===== src/rtl/gfx_bus_master.sv =====
// gfx_bus_master
// ---------------------------------------------------------------------------
// Bus master for a 6502-style peripheral adapter. It generates a free-running
// phi2 bus clock from the system clock, queues register read/write commands
// in a small FIFO and replays them onto the adapter bus, one command per phi2
// period.
//
// Bus cycle, with cnt counting 0 .. 2*HALF_CYC-1:
//   cnt 0 .. HALF_CYC-1        phi2 low
//   cnt HALF_CYC .. 2*HC-1     phi2 high
//   cnt 2                      chip selected, address/strobe/write data driven
//   cnt 2*HC-1                 read data sampled from the bus
//   cnt 1 (next period)        chip deselected, rd_valid pulses for reads
//
// Ports:
//   clk, rst                   system clock, asynchronous active-high reset
//   cmd_valid/cmd_ready        command push handshake (ready = FIFO not full)
//   cmd_rnw, cmd_addr, cmd_data  command contents (1 = read)
//   rd_valid, rd_data          one-cycle read-back strobe and byte
//   busy                       queued work or bus transaction in progress
//   phi2_o                     bus clock to the adapter
//   cs_o, rs_o, wren_o         chip select (low), register select, write
//                              enable (low = write)
//   data_o, data_oe_o, data_i  split bidirectional data bus
// ---------------------------------------------------------------------------
module gfx_bus_master #(
  parameter int unsigned HALF_CYC   = 25,
  parameter int unsigned FIFO_DEPTH = 4
) (
  input  logic       clk,
  input  logic       rst,
  input  logic       cmd_valid,
  output logic       cmd_ready,
  input  logic       cmd_rnw,
  input  logic [3:0] cmd_addr,
  input  logic [7:0] cmd_data,
  output logic       rd_valid,
  output logic [7:0] rd_data,
  output logic       busy,
  output logic       phi2_o,
  output logic       cs_o,
  output logic [3:0] rs_o,
  output logic       wren_o,
  output logic [7:0] data_o,
  output logic       data_oe_o,
  input  logic [7:0] data_i
);

  localparam int unsigned CNT_W  = $clog2(2 * HALF_CYC);
  localparam int unsigned PTR_W  = $clog2(FIFO_DEPTH);
  localparam int unsigned FILL_W = $clog2(FIFO_DEPTH + 1);

  localparam logic [CNT_W-1:0]  CNT_MAX  = CNT_W'(2 * HALF_CYC - 1);
  localparam logic [CNT_W-1:0]  CNT_HALF = CNT_W'(HALF_CYC);
  localparam logic [CNT_W-1:0]  CNT_ONE  = CNT_W'(1);
  localparam logic [CNT_W-1:0]  CNT_TWO  = CNT_W'(2);
  localparam logic [FILL_W-1:0] FILL_MAX = FILL_W'(FIFO_DEPTH);

  typedef struct packed {
    logic       rnw;
    logic [3:0] addr;
    logic [7:0] data;
  } cmd_t;

  typedef enum logic {
    ST_IDLE   = 1'b0,
    ST_ACTIVE = 1'b1
  } state_t;

  // ---------------------------------------------------------------------
  // Phase counter
  // ---------------------------------------------------------------------
  logic [CNT_W-1:0] cnt_q, cnt_d;

  always_comb begin
    cnt_d = (cnt_q == CNT_MAX) ? '0 : cnt_q + CNT_ONE;
  end

  // ---------------------------------------------------------------------
  // Command FIFO
  // ---------------------------------------------------------------------
  cmd_t              fifo_mem [FIFO_DEPTH];
  logic [PTR_W-1:0]  wr_ptr_q, rd_ptr_q;
  logic [FILL_W-1:0] fill_q;
  logic              push, pop;
  cmd_t              head;
  state_t            state_q;

  assign cmd_ready = (fill_q != FILL_MAX);
  assign push      = cmd_valid && cmd_ready;
  assign head      = fifo_mem[rd_ptr_q];

  // All bus outputs are registered and computed from the next count, so they
  // change together with cnt. The start decision therefore uses the
  // registered fill level during the cycle before cnt==2; a command pushed
  // any later waits a full period.
  assign pop = (state_q == ST_IDLE) && (cnt_d == CNT_TWO) && (fill_q != '0);

  always_ff @(posedge clk) begin
    if (push) begin
      fifo_mem[wr_ptr_q] <= cmd_t'{rnw: cmd_rnw, addr: cmd_addr, data: cmd_data};
    end
  end

  // Pointers wrap naturally because FIFO_DEPTH is a power of two.
  always_ff @(posedge clk or posedge rst) begin
    if (rst) begin
      wr_ptr_q <= '0;
      rd_ptr_q <= '0;
      fill_q   <= '0;
    end else begin
      if (push) wr_ptr_q <= wr_ptr_q + PTR_W'(1);
      if (pop)  rd_ptr_q <= rd_ptr_q + PTR_W'(1);
      if (push && !pop)      fill_q <= fill_q + FILL_W'(1);
      else if (pop && !push) fill_q <= fill_q - FILL_W'(1);
    end
  end

  // ---------------------------------------------------------------------
  // Bus sequencer with registered outputs
  // ---------------------------------------------------------------------
  logic       phi2_q;
  logic       cs_q;
  logic [3:0] rs_q;
  logic       wren_q;
  logic [7:0] data_out_q;
  logic       data_oe_q;
  logic       rd_valid_q;
  logic [7:0] rd_data_q;
  logic       rd_act_q;   // current transaction is a read

  always_ff @(posedge clk or posedge rst) begin
    if (rst) begin
      state_q    <= ST_IDLE;
      cnt_q      <= '0;
      phi2_q     <= 1'b0;
      cs_q       <= 1'b1;
      rs_q       <= 4'h0;
      wren_q     <= 1'b1;
      data_out_q <= 8'h00;
      data_oe_q  <= 1'b0;
      rd_valid_q <= 1'b0;
      rd_data_q  <= 8'h00;
      rd_act_q   <= 1'b0;
    end else begin
      cnt_q      <= cnt_d;
      phi2_q     <= (cnt_d >= CNT_HALF);
      rd_valid_q <= 1'b0;
      case (state_q)
        ST_IDLE: begin
          if (pop) begin
            state_q  <= ST_ACTIVE;
            cs_q     <= 1'b0;
            rs_q     <= head.addr;
            wren_q   <= head.rnw;
            rd_act_q <= head.rnw;
            if (!head.rnw) begin
              data_out_q <= head.data;
              data_oe_q  <= 1'b1;
            end
          end
        end
        ST_ACTIVE: begin
          // Capture the byte the adapter presents in the last high cycle.
          if (rd_act_q && (cnt_q == CNT_MAX)) begin
            rd_data_q <= data_i;
          end
          // Keep the chip selected through cnt==0 so the adapter sees the
          // phi2 fall with valid strobes; release it at cnt==1.
          if (cnt_d == CNT_ONE) begin
            state_q    <= ST_IDLE;
            cs_q       <= 1'b1;
            wren_q     <= 1'b1;
            data_oe_q  <= 1'b0;
            rd_valid_q <= rd_act_q;
          end
        end
        default: state_q <= ST_IDLE;
      endcase
    end
  end

  assign phi2_o    = phi2_q;
  assign cs_o      = cs_q;
  assign rs_o      = rs_q;
  assign wren_o    = wren_q;
  assign data_o    = data_out_q;
  assign data_oe_o = data_oe_q;
  assign rd_valid  = rd_valid_q;
  assign rd_data   = rd_data_q;
  assign busy      = (fill_q != '0) || (state_q == ST_ACTIVE);

endmodule


===== config.mk =====
export PLATFORM = asap7
export DESIGN_NAME = gfx_bus_master
export DESIGN_NICKNAME = d
export VERILOG_FILES = /design/src/rtl/gfx_bus_master.sv
export SDC_FILE = /design/constraint.sdc
export NUM_CORES = 1
export LEC_CHECK = 0
export BUFFER_PORTS_ARGS = -buffer_cell BUFx2_ASAP7_75t_R
export CORE_MARGIN = 1.5
export CORE_UTILIZATION = 55
export CORNER = TC
export CTS_CLUSTER_DIAMETER = 15
export DETAILED_ROUTE_END_ITERATION = 12
export PLACE_DENSITY = 0.77
export SYNTH_ARGS = -nofsm -noshare
export SYNTH_HDL_FRONTEND = slang
export SYNTH_SLANG_ARGS = --single-unit

===== constraint.sdc =====
# times in ps, capacitances in fF
create_clock -name clk -period 440 [get_ports clk]
set_input_delay 22 -clock clk [delete_from_list [all_inputs] [get_ports clk]]
set_output_delay 22 -clock clk [all_outputs]
set_load 2 [all_outputs]

### Yosys cells after proc, flatten, opt, wreduce, memory -nomap -nowiden

Memories as Yosys holds them, arrays and structs flattened.
Cells that the tools add are included.

* register bits: 40
* memories kept: 1
* output and inout bits: 27
* RAM bits: 52

* add/subtract/negate cells: 5
* eq/ne operators: 7
* multiplexer cells: 19
* bitwise gates (word level): 2
* magnitude comparators: 1
* reductions and logical operators: 16

Memory list
* fifo_mem: depth 4, width 13, read ports 1, clocked after memory_dff 0, write ports 1, line 82 `cmd_t fifo_mem [FIFO_DEPTH];`

Operators with widths (count)
* 1-bit two-way mux: 12
* 1-bit case mux with 2 select lines: 4
* 6-bit by 1-bit adder with 6-bit output, second input constant: 1
* 6-bit by 1-bit == test with 1-bit output, second input constant: 1
* 6-bit by 2-bit == test with 1-bit output, second input constant: 1
* 6-bit == test, second input constant: 1
* 6-bit by 5-bit >= comparator with 1-bit output, second input constant: 1
* 1-bit logical AND: 6
* 3-bit two-way mux: 2
* 6-bit two-way mux: 1
* 2-bit AND reduction: 3
* 3-bit AND reduction: 2
* 2-bit by 1-bit adder with 2-bit output, second input constant: 2
* 2-bit inequality test, second input constant: 2
* 3-bit by 1-bit adder with 3-bit output, second input constant: 1
* 3-bit inequality test, second input constant: 1
* 3-bit nonzero test: 1
* 3-bit by 1-bit subtractor with 3-bit output, second input constant: 1
* 1-bit zero test: 2
* 2-bit by 1-bit inequality test with 1-bit output, second input constant: 1
* 1-bit inverter: 2
* 2-bit nonzero test: 1
* 1-bit logical OR: 1

### Logic depth before layout (Yosys ltp)

Gate-level depths: netlist (run 1).

* depth after elaboration: 8
* depth in mapped cells: 11

### Least setup slack after synthesis (run 1)

Ideal clock, no wire load.

* path type: register to register
* start point: register cnt_q[3]
* end point: register fill_q[2]
* setup time: 28.3 ps
* path slack: 102.1 ps
* clock period less this slack: 337.9 ps
* stages on the path, launching flop included: 10
* arrival: 309.6 ps
* buffers on the path: 1
* cell sequence: DFFASRHQNx1 AND2x4 AO21x1 OR4x1 OA21x2 BUFx3 FAx1 AND2x2 AO21x1 XNOR2x1

* word-level cells in the longest chain between the ends: 8

RTL lines
* start, declared: line 73 `logic [CNT_W-1:0] cnt_q, cnt_d;`
* start signal, assigned: line 146 `cnt_q <= cnt_d;`
* 6-bit by 1-bit adder with 6-bit output or 6-bit == test (tied branches): line 76 `cnt_d = (cnt_q == CNT_MAX) ? '0 : cnt_q + CNT_ONE;`
* 6-bit two-way mux *: line 76
* 6-bit by 2-bit == test with 1-bit output *: line 97 `assign pop = (state_q == ST_IDLE) && (cnt_d == CNT_TWO) && (fill_q != '0);`
* 1-bit logical AND * (2 in series): line 97
* 1-bit zero test: line 114 `if (push && !pop) fill_q <= fill_q + FILL_W'(1);`
* 1-bit logical AND: line 114
* 3-bit two-way mux or 2-bit nonzero test (tied branches)
* end signal, assigned: line 114
* end signal, assigned: line 115 `else if (pop && !push) fill_q <= fill_q - FILL_W'(1);`
* end, declared: line 84 `logic [FILL_W-1:0] fill_q;`

Mark *: on every way between the ends. The rest lies on a longest branch, timed or not.
A chain may end at the register's enable or synchronous reset.

### Worst setup path after layout (run 1)

* start point: register cnt_q[0]
* end point: register data_out_q[0] (netlist: data_o[0])

* word-level cells in the longest chain between the ends: 6

RTL lines
* 6-bit by 1-bit adder with 6-bit output or 6-bit == test (tied branches): line 76
* 6-bit two-way mux *: line 76
* 6-bit by 2-bit == test with 1-bit output *: line 97
* 1-bit logical AND * (2 in series): line 97
* 3-bit AND reduction (no line) *
* end signal, assigned: line 158 `data_out_q <= head.data;`
* end, declared: line 126 `logic [7:0] data_out_q;`

Marks and branches as above.

==> results.toml, run 1 <==
[status]
status = "completed"

[timing]
setup_ws_ps = 60.5
final.min_clock_period_ps = 379
fin_setup_tns_ps = 0
rsz0062_at_grt = "false"
tightest_slew_ps = 166
post-route-period-util_pct = 86.2
max_freq_mhz = 2640
slew_headroom_pct = 48.0
maxSlewViolCount = 0
hold_viol_final = 0
worst_clock_skew_ps = 4.89
setup_viol = 0

[detailed_routing]
drt_pass1_iterations = 4
vias = 4062
drtAntennaViolNets = 0
routed_wl_mm = 1.02
drcViolationCount = 0
drtIter0Drc = 80
wl_per_cell_um = 1.52
via_per_inst = 6.07

[synthesis]
seq_area_frac_synth_pct = 48.6
synth-main-ff-cell = "DFFHQNx1"
yosys.cell_count.top_type = "AO21x1"
yosysTopAreaCellShare_pct = 24.3
async_reset_ff_share_pct = 43.5
yosysTopAreaCell = "DFFHQNx1"
ys_top_cells_by_count = "AO21x1, NOR2x1, INVx1"
syn_area_per_cell_um2 = 0.134
ys_ff_latch = 92
synth.distinct_cells = 33
syn_area_um2 = 62.4
yosysWarningCount = 1
synth_area_leaders = "DFFHQNx1, DFFASRHQNx1, AO21x1"
synthCells = 465

[clock_tree]
ctsHoldBuffers = 43
cts_setup_buffers = 0
clock_path_buffers = 2
path_clk_slew_ps = 27
numCtsBuffers = 9
cts_resized = 0
cts_tree = "built"
cts_max_level = 3
cts.sink_count = 92
cts_root_buf = "BUFx4"
insertion_delay_ps = 64

[setup_path]
end_kind = "flip-flop"
cp.arrival_ps = 427
critPathKind = "reg2reg"
required_ps = 488
startpoint_type = "flip-flop"
r2r_end = "data_o[0]"
crit_path_max_fanout = 19
reg2regPathDepth = 6
r2r_start = "cnt_q[0]"
r2r_slack_ps = 61

[floorplanning]
start_util_pct = 55.7
die_w_um = 13.7
dieHeight_um = 13.7
core_um2 = 112
rows = 39
design.die.area_um2 = 186
ioPinCount = 51

[cells_and_area]
final_area_um2 = 73.4
multi_input_area_um2 = 26.4
antenna-diode-count = 0
fillers = 597
synthToLayoutAreaGrowth_pct = 17.7
final_util_pct = 65.6
fin_nets = 611
layout-drive-gt1-share_pct = 29.8
area.sequential_um2 = 30.3

[job]
cap_violations = 0

[placed_design]
portBuffers = 50
gp_congestion = 0.528
post_dp_cell_area_um2 = 68.1
place_ws_ps = 65.1
dp_hpwl_um = 711

[min_path]
holdPathEnd = "wr_ptr_q[0]"
min_from = "cmd_valid"
holdPathStages = 3
hold_class = "in2reg"

[power_and_ir_drop]
irDropWorstVdd_mv = 4.42
power_density_mw_per_mm2 = 11900
power_leakage_nw = 58.7

[global_routing]
grt_max_degree = 36
grt_util_all_layers_pct = 7.01
grt_first_pass_wirelength_mm = 1.70
first_global_vias = 3767
grt_overflow = 0
==> cell type report <==
| type | count | area share (%) |
|---|---|---|
| Clock buffer | 12 | 2.28 |
| Clock inverter | 4 | 0.735 |
| Inverter | 64 | 3.81 |
| Multi-Input combinational cell | 277 | 36.0 |
| Sequential cell | 92 | 41.3 |
| Tap cell | 78 | 3.10 |
| Tie cell | 40 | 2.38 |
| Timing Repair Buffer | 102 | 10.4 |
==> worst max-delay path by stage <==
stage	start	endpoint
after detailed placement	cnt_q[0]	data_o[1]
after global routing	cnt_q[0]	data_o[0]
final	cnt_q[0]	data_o[0]
after floorplan	cnt_q[3]	fill_q[2]
after global placement	cnt_q[0]	data_o[4]
after CTS	cnt_q[0]	data_o[4]
==> report_power, final <==
group          switching [mW]  total, mW  internal (mW)  leakage [nW]
clock                  0.0842      0.162         0.0775          2.61
sequential             0.0653      0.426          0.361          18.6
combinational           0.127      0.283          0.156          37.4
==> routing by layer <==
layer  up-vias  wire (µm)  track usage, %
M1        1687          -               -
M2        2156        418            16.7
M4          33         82            1.47
M3         186        494            13.8
M7           -          0               0
M6           0          0               0
M5           0         25            2.34
==> per-stage QoR <==
| stage | total power [mW] | std cells | hold slack (ps) |
|---|---|---|---|
| floorplan | 0.684 | 504 | 30.2 |
| global placement | 0.706 | 610 | 49.7 |
| detailed placement | 0.711 | 610 | 49.9 |
| CTS | 0.874 | 669 | 4.29 |
| global route | 0.903 | 669 | 2.66 |
| finish | 0.871 | 669 | 6.14 |
==> critical path: stages, from the launching register on <==
cell and delay [ps]:
DFFASRHQNx1 98, OR5x1 69, NOR2x1 21, AOI21x1 17
OR4x1 94, NAND2x1 30, OA21x2 26
==> kinds of logic (layout without fill, tap and decap cells) <==
family	after synthesis	after routing	share of synthesized area, %
compound gates	135	135	21.0
simple gates	135	135	19.5
buf+inv	95	182	8.95
flops	92	92	48.6
xor+xnor	6	6	1.57
fa+ha+maj	1	1	0.327
other cells	1	40	0.0701
==> placed cells by master (no fill, tap or decap), types with 2 or more instances in the layout <==
cell type    Yosys  routed
AND2x2           6       6
AND2x4           2       2
AND3x1           9       9
AND5x1           2       2
AO21x1          85      85
AOI21x1          2       2
BUFx2           23      93
BUFx3            3       8
BUFx4            0       9
DFFASRHQNx1     40      40
DFFHQNx1        52      52
INVx1           64      64
INVx3            0       3
NAND2x1         35      35
NOR2x1          69      69
OA211x2         15      15
OA21x2          26      26
OAI21x1          4       4
OR3x1            4       4
OR4x1            2       2
OR5x1            2       2
TIEHIx1          1      40
XNOR2x2          2       2
XOR2x2           3       3
==> registers in the layout, indices dropped and copies added, names as in the netlist <==
register	cells
cnt_q	6
cs_o	1
data_o	8
data_oe_o	1
fifo_mem	52
fill_q	3
phi2_o	1
rd_act_q	1
rd_data	8
rd_ptr_q	2
rd_valid	1
rs_o	4
state_q	1
wr_ptr_q	2
wren_o	1
No activity file was read; power rests on OpenSTA's default activity.
==> run 2, diff against run 1 <==
Settings changed: CELL_PAD_IN_SITES_DETAIL_PLACEMENT from default to 0, CELL_PAD_IN_SITES_GLOBAL_PLACEMENT from default to 1, CORE_UTILIZATION 55 to 47, PLACE_DENSITY 0.77 to default, PLACE_DENSITY_LB_ADDON from default to 0.1.
==> results.toml, run 2 (synthesis results as in run 1) <==
[detailed_routing]
drtIter0Drc = 85
dr_wl_m4_um = 70
drcViolationCount = 0
routed_wl_mm = 1.06
vias = 4022
drt_pass1_iterations = 3
drtAntennaViolNets = 0
m3_length_um = 503
wl_per_cell_um = 1.57
wl_m2_um = 450
via_per_inst = 5.95

[power_and_ir_drop]
p_comb_share_pct = 31.8
p_seq_share_pct = 48.0
p_clk_share_pct = 20.2
switching_share_pct = 30.6
power_leakage_nw = 59.2
switchingPower_mw = 0.271
power_density_mw_per_mm2 = 12000
irDropWorstVdd_mv = 4.07
internal-power_mw = 0.615

[global_routing]
grt_first_pass_wirelength_mm = 1.74
first_global_vias = 3728
grt_max_degree = 33
grt_overflow = 0
grt_util_all_layers_pct = 6.35

[placed_design]
portBuffers = 50
gp_congestion = 0.502
dp_hpwl_um = 730

[cells_and_area]
fillers = 722
fin_nets = 612
final_common_cell = "BUFx2"
final_util_pct = 56.6
layout-drive-gt1-share_pct = 29.9
largest_register_ffs = 52
antenna-diode-count = 0
synthToLayoutAreaGrowth_pct = 18.2
final_cell_mix = "BUFx2, AO21x1, NOR2x1"
regMostFlops = "fifo_mem"

[timing]
hold_viol_final = 0
maxSlewViolCount = 0
fin_setup_tns_ps = 0
slew_headroom_pct = 48.7
max_freq_mhz = 2640
setup_viol = 0
tightest_slew_ps = 164
rsz0062_at_grt = "false"
post-route-period-util_pct = 86.1
final.min_clock_period_ps = 379
worst_clock_skew_ps = 5.05
holdWs_ps = 8.26

[floorplanning]
die_w_um = 14.5
ioPinCount = 51
start_util_pct = 47.8
core_um2 = 130
dieHeight_um = 14.5
rows = 42
design.die.area_um2 = 211

[setup_path]
cp.arrival_ps = 426
critPathBufInv = 0
critPathKind = "reg2reg"
required_ps = 487
crit_path_max_fanout = 19
path_delay_family = "simple AND/OR/NAND/NOR gates"
path_cells = "OR5x1 > NOR2x1 > AOI21x1 > OR4x1 > NAND2x1 > OA21x2"
end_kind = "flip-flop"
startpoint_type = "flip-flop"
slowest_delay_ps = 98
cpMaxStageDelayCell = "DFFASRHQNx1"

[clock_tree]
insertion_delay_ps = 65
numCtsBuffers = 9
cts_tree = "built"
cts_max_level = 3
cts.sink_count = 92
cts_root_buf = "BUFx4"
path_clk_slew_ps = 27
clock_path_buffers = 2

[min_path]
hold_class = "in2reg"

[status]
status = "completed"

[job]
cap_violations = 0
==> run 2: metal layers <==
| layer | vias to the layer above | part of all wire [%] | global-route usage [%] |
|---|---|---|---|
| M2 | 2118 | 42 | 14.4 |
| M3 | 176 | 47 | 12.4 |
| M5 | 0 | 3.4 | 2.46 |
| M1 | 1691 | - | - |
| M6 | 0 | 0 | 0 |
| M4 | 37 | 6.6 | 1.72 |
| M7 | - | 0 | 0 |
==> run 2: path summary, 6_finish.rpt <==
check / start / end / slack, ps / depth (start not counted)
max: cnt_q[1] / data_o[6] / 61 / 6
min: cmd_valid / wr_ptr_q[0] / 8 / 3
max reg2reg: cnt_q[1] / data_o[6] / 61 / 6
min reg2reg: data_oe_o / data_oe_o / 57 / 1
max in group asynchronous: rst / rd_ptr_q[0] / 321 / 5
min in group asynchronous: rst / fill_q[1] / 16 / 4
==> run 2: layout make-up <==
type | instances | area (µm²) | area share, %
flip-flops and latches | 92 | 30.3 | 41.1
multi-input cells | 277 | 26.4 | 35.9
repair buffers | 103 | 7.70 | 10.4
inverters | 64 | 2.80 | 3.80
well taps | 84 | 2.45 | 3.32
clock buffers | 15 | 2.22 | 3.00
tie cells | 40 | 1.75 | 2.37
clock inverters | 1 | 0.0729 | 0.0988
==> run 2: stage by stage <==
step / total power, mW / worst slack, ps / cells / area, µm²
6_report: 0.886 / 61.0 / 676 / 73.8
5_1_grt: 0.920 / 45.2 / 676 / 73.8
4_1_cts: 0.892 / 62.6 / 676 / 73.8
3_5_place_dp: 0.710 / 65.6 / 616 / 68.3
3_3_place_gp: 0.708 / 70.9 / 616 / 68.3
2_1_floorplan: 0.684 / 102 / 504 / 64.1
==> run 2: power groups by stage <==
stage	combinational [mW]	sequential [mW]	clock, mW
2_1_floorplan	0.254	0.430	0
3_3_place_gp	0.273	0.435	0
3_5_place_dp	0.275	0.436	0
4_1_cts	0.283	0.426	0.183
5_1_grt	0.298	0.431	0.190
6_report	0.282	0.426	0.179
==> run 2: tightest hold or removal path, delay by kind of cell <==
family	cells	cell delay, ps
XOR/XNOR	1	29
AO/OA/AOI/OAI	1	23
buffers and inverters	1	15
==> run 2: repair_timing <==
item / 4_1_cts / 5_1_grt
hold buffers: 44 / 0
hold endpoints to repair: 73 / 0
setup buffers: 0 / 0
gates resized for setup: 0 / 0
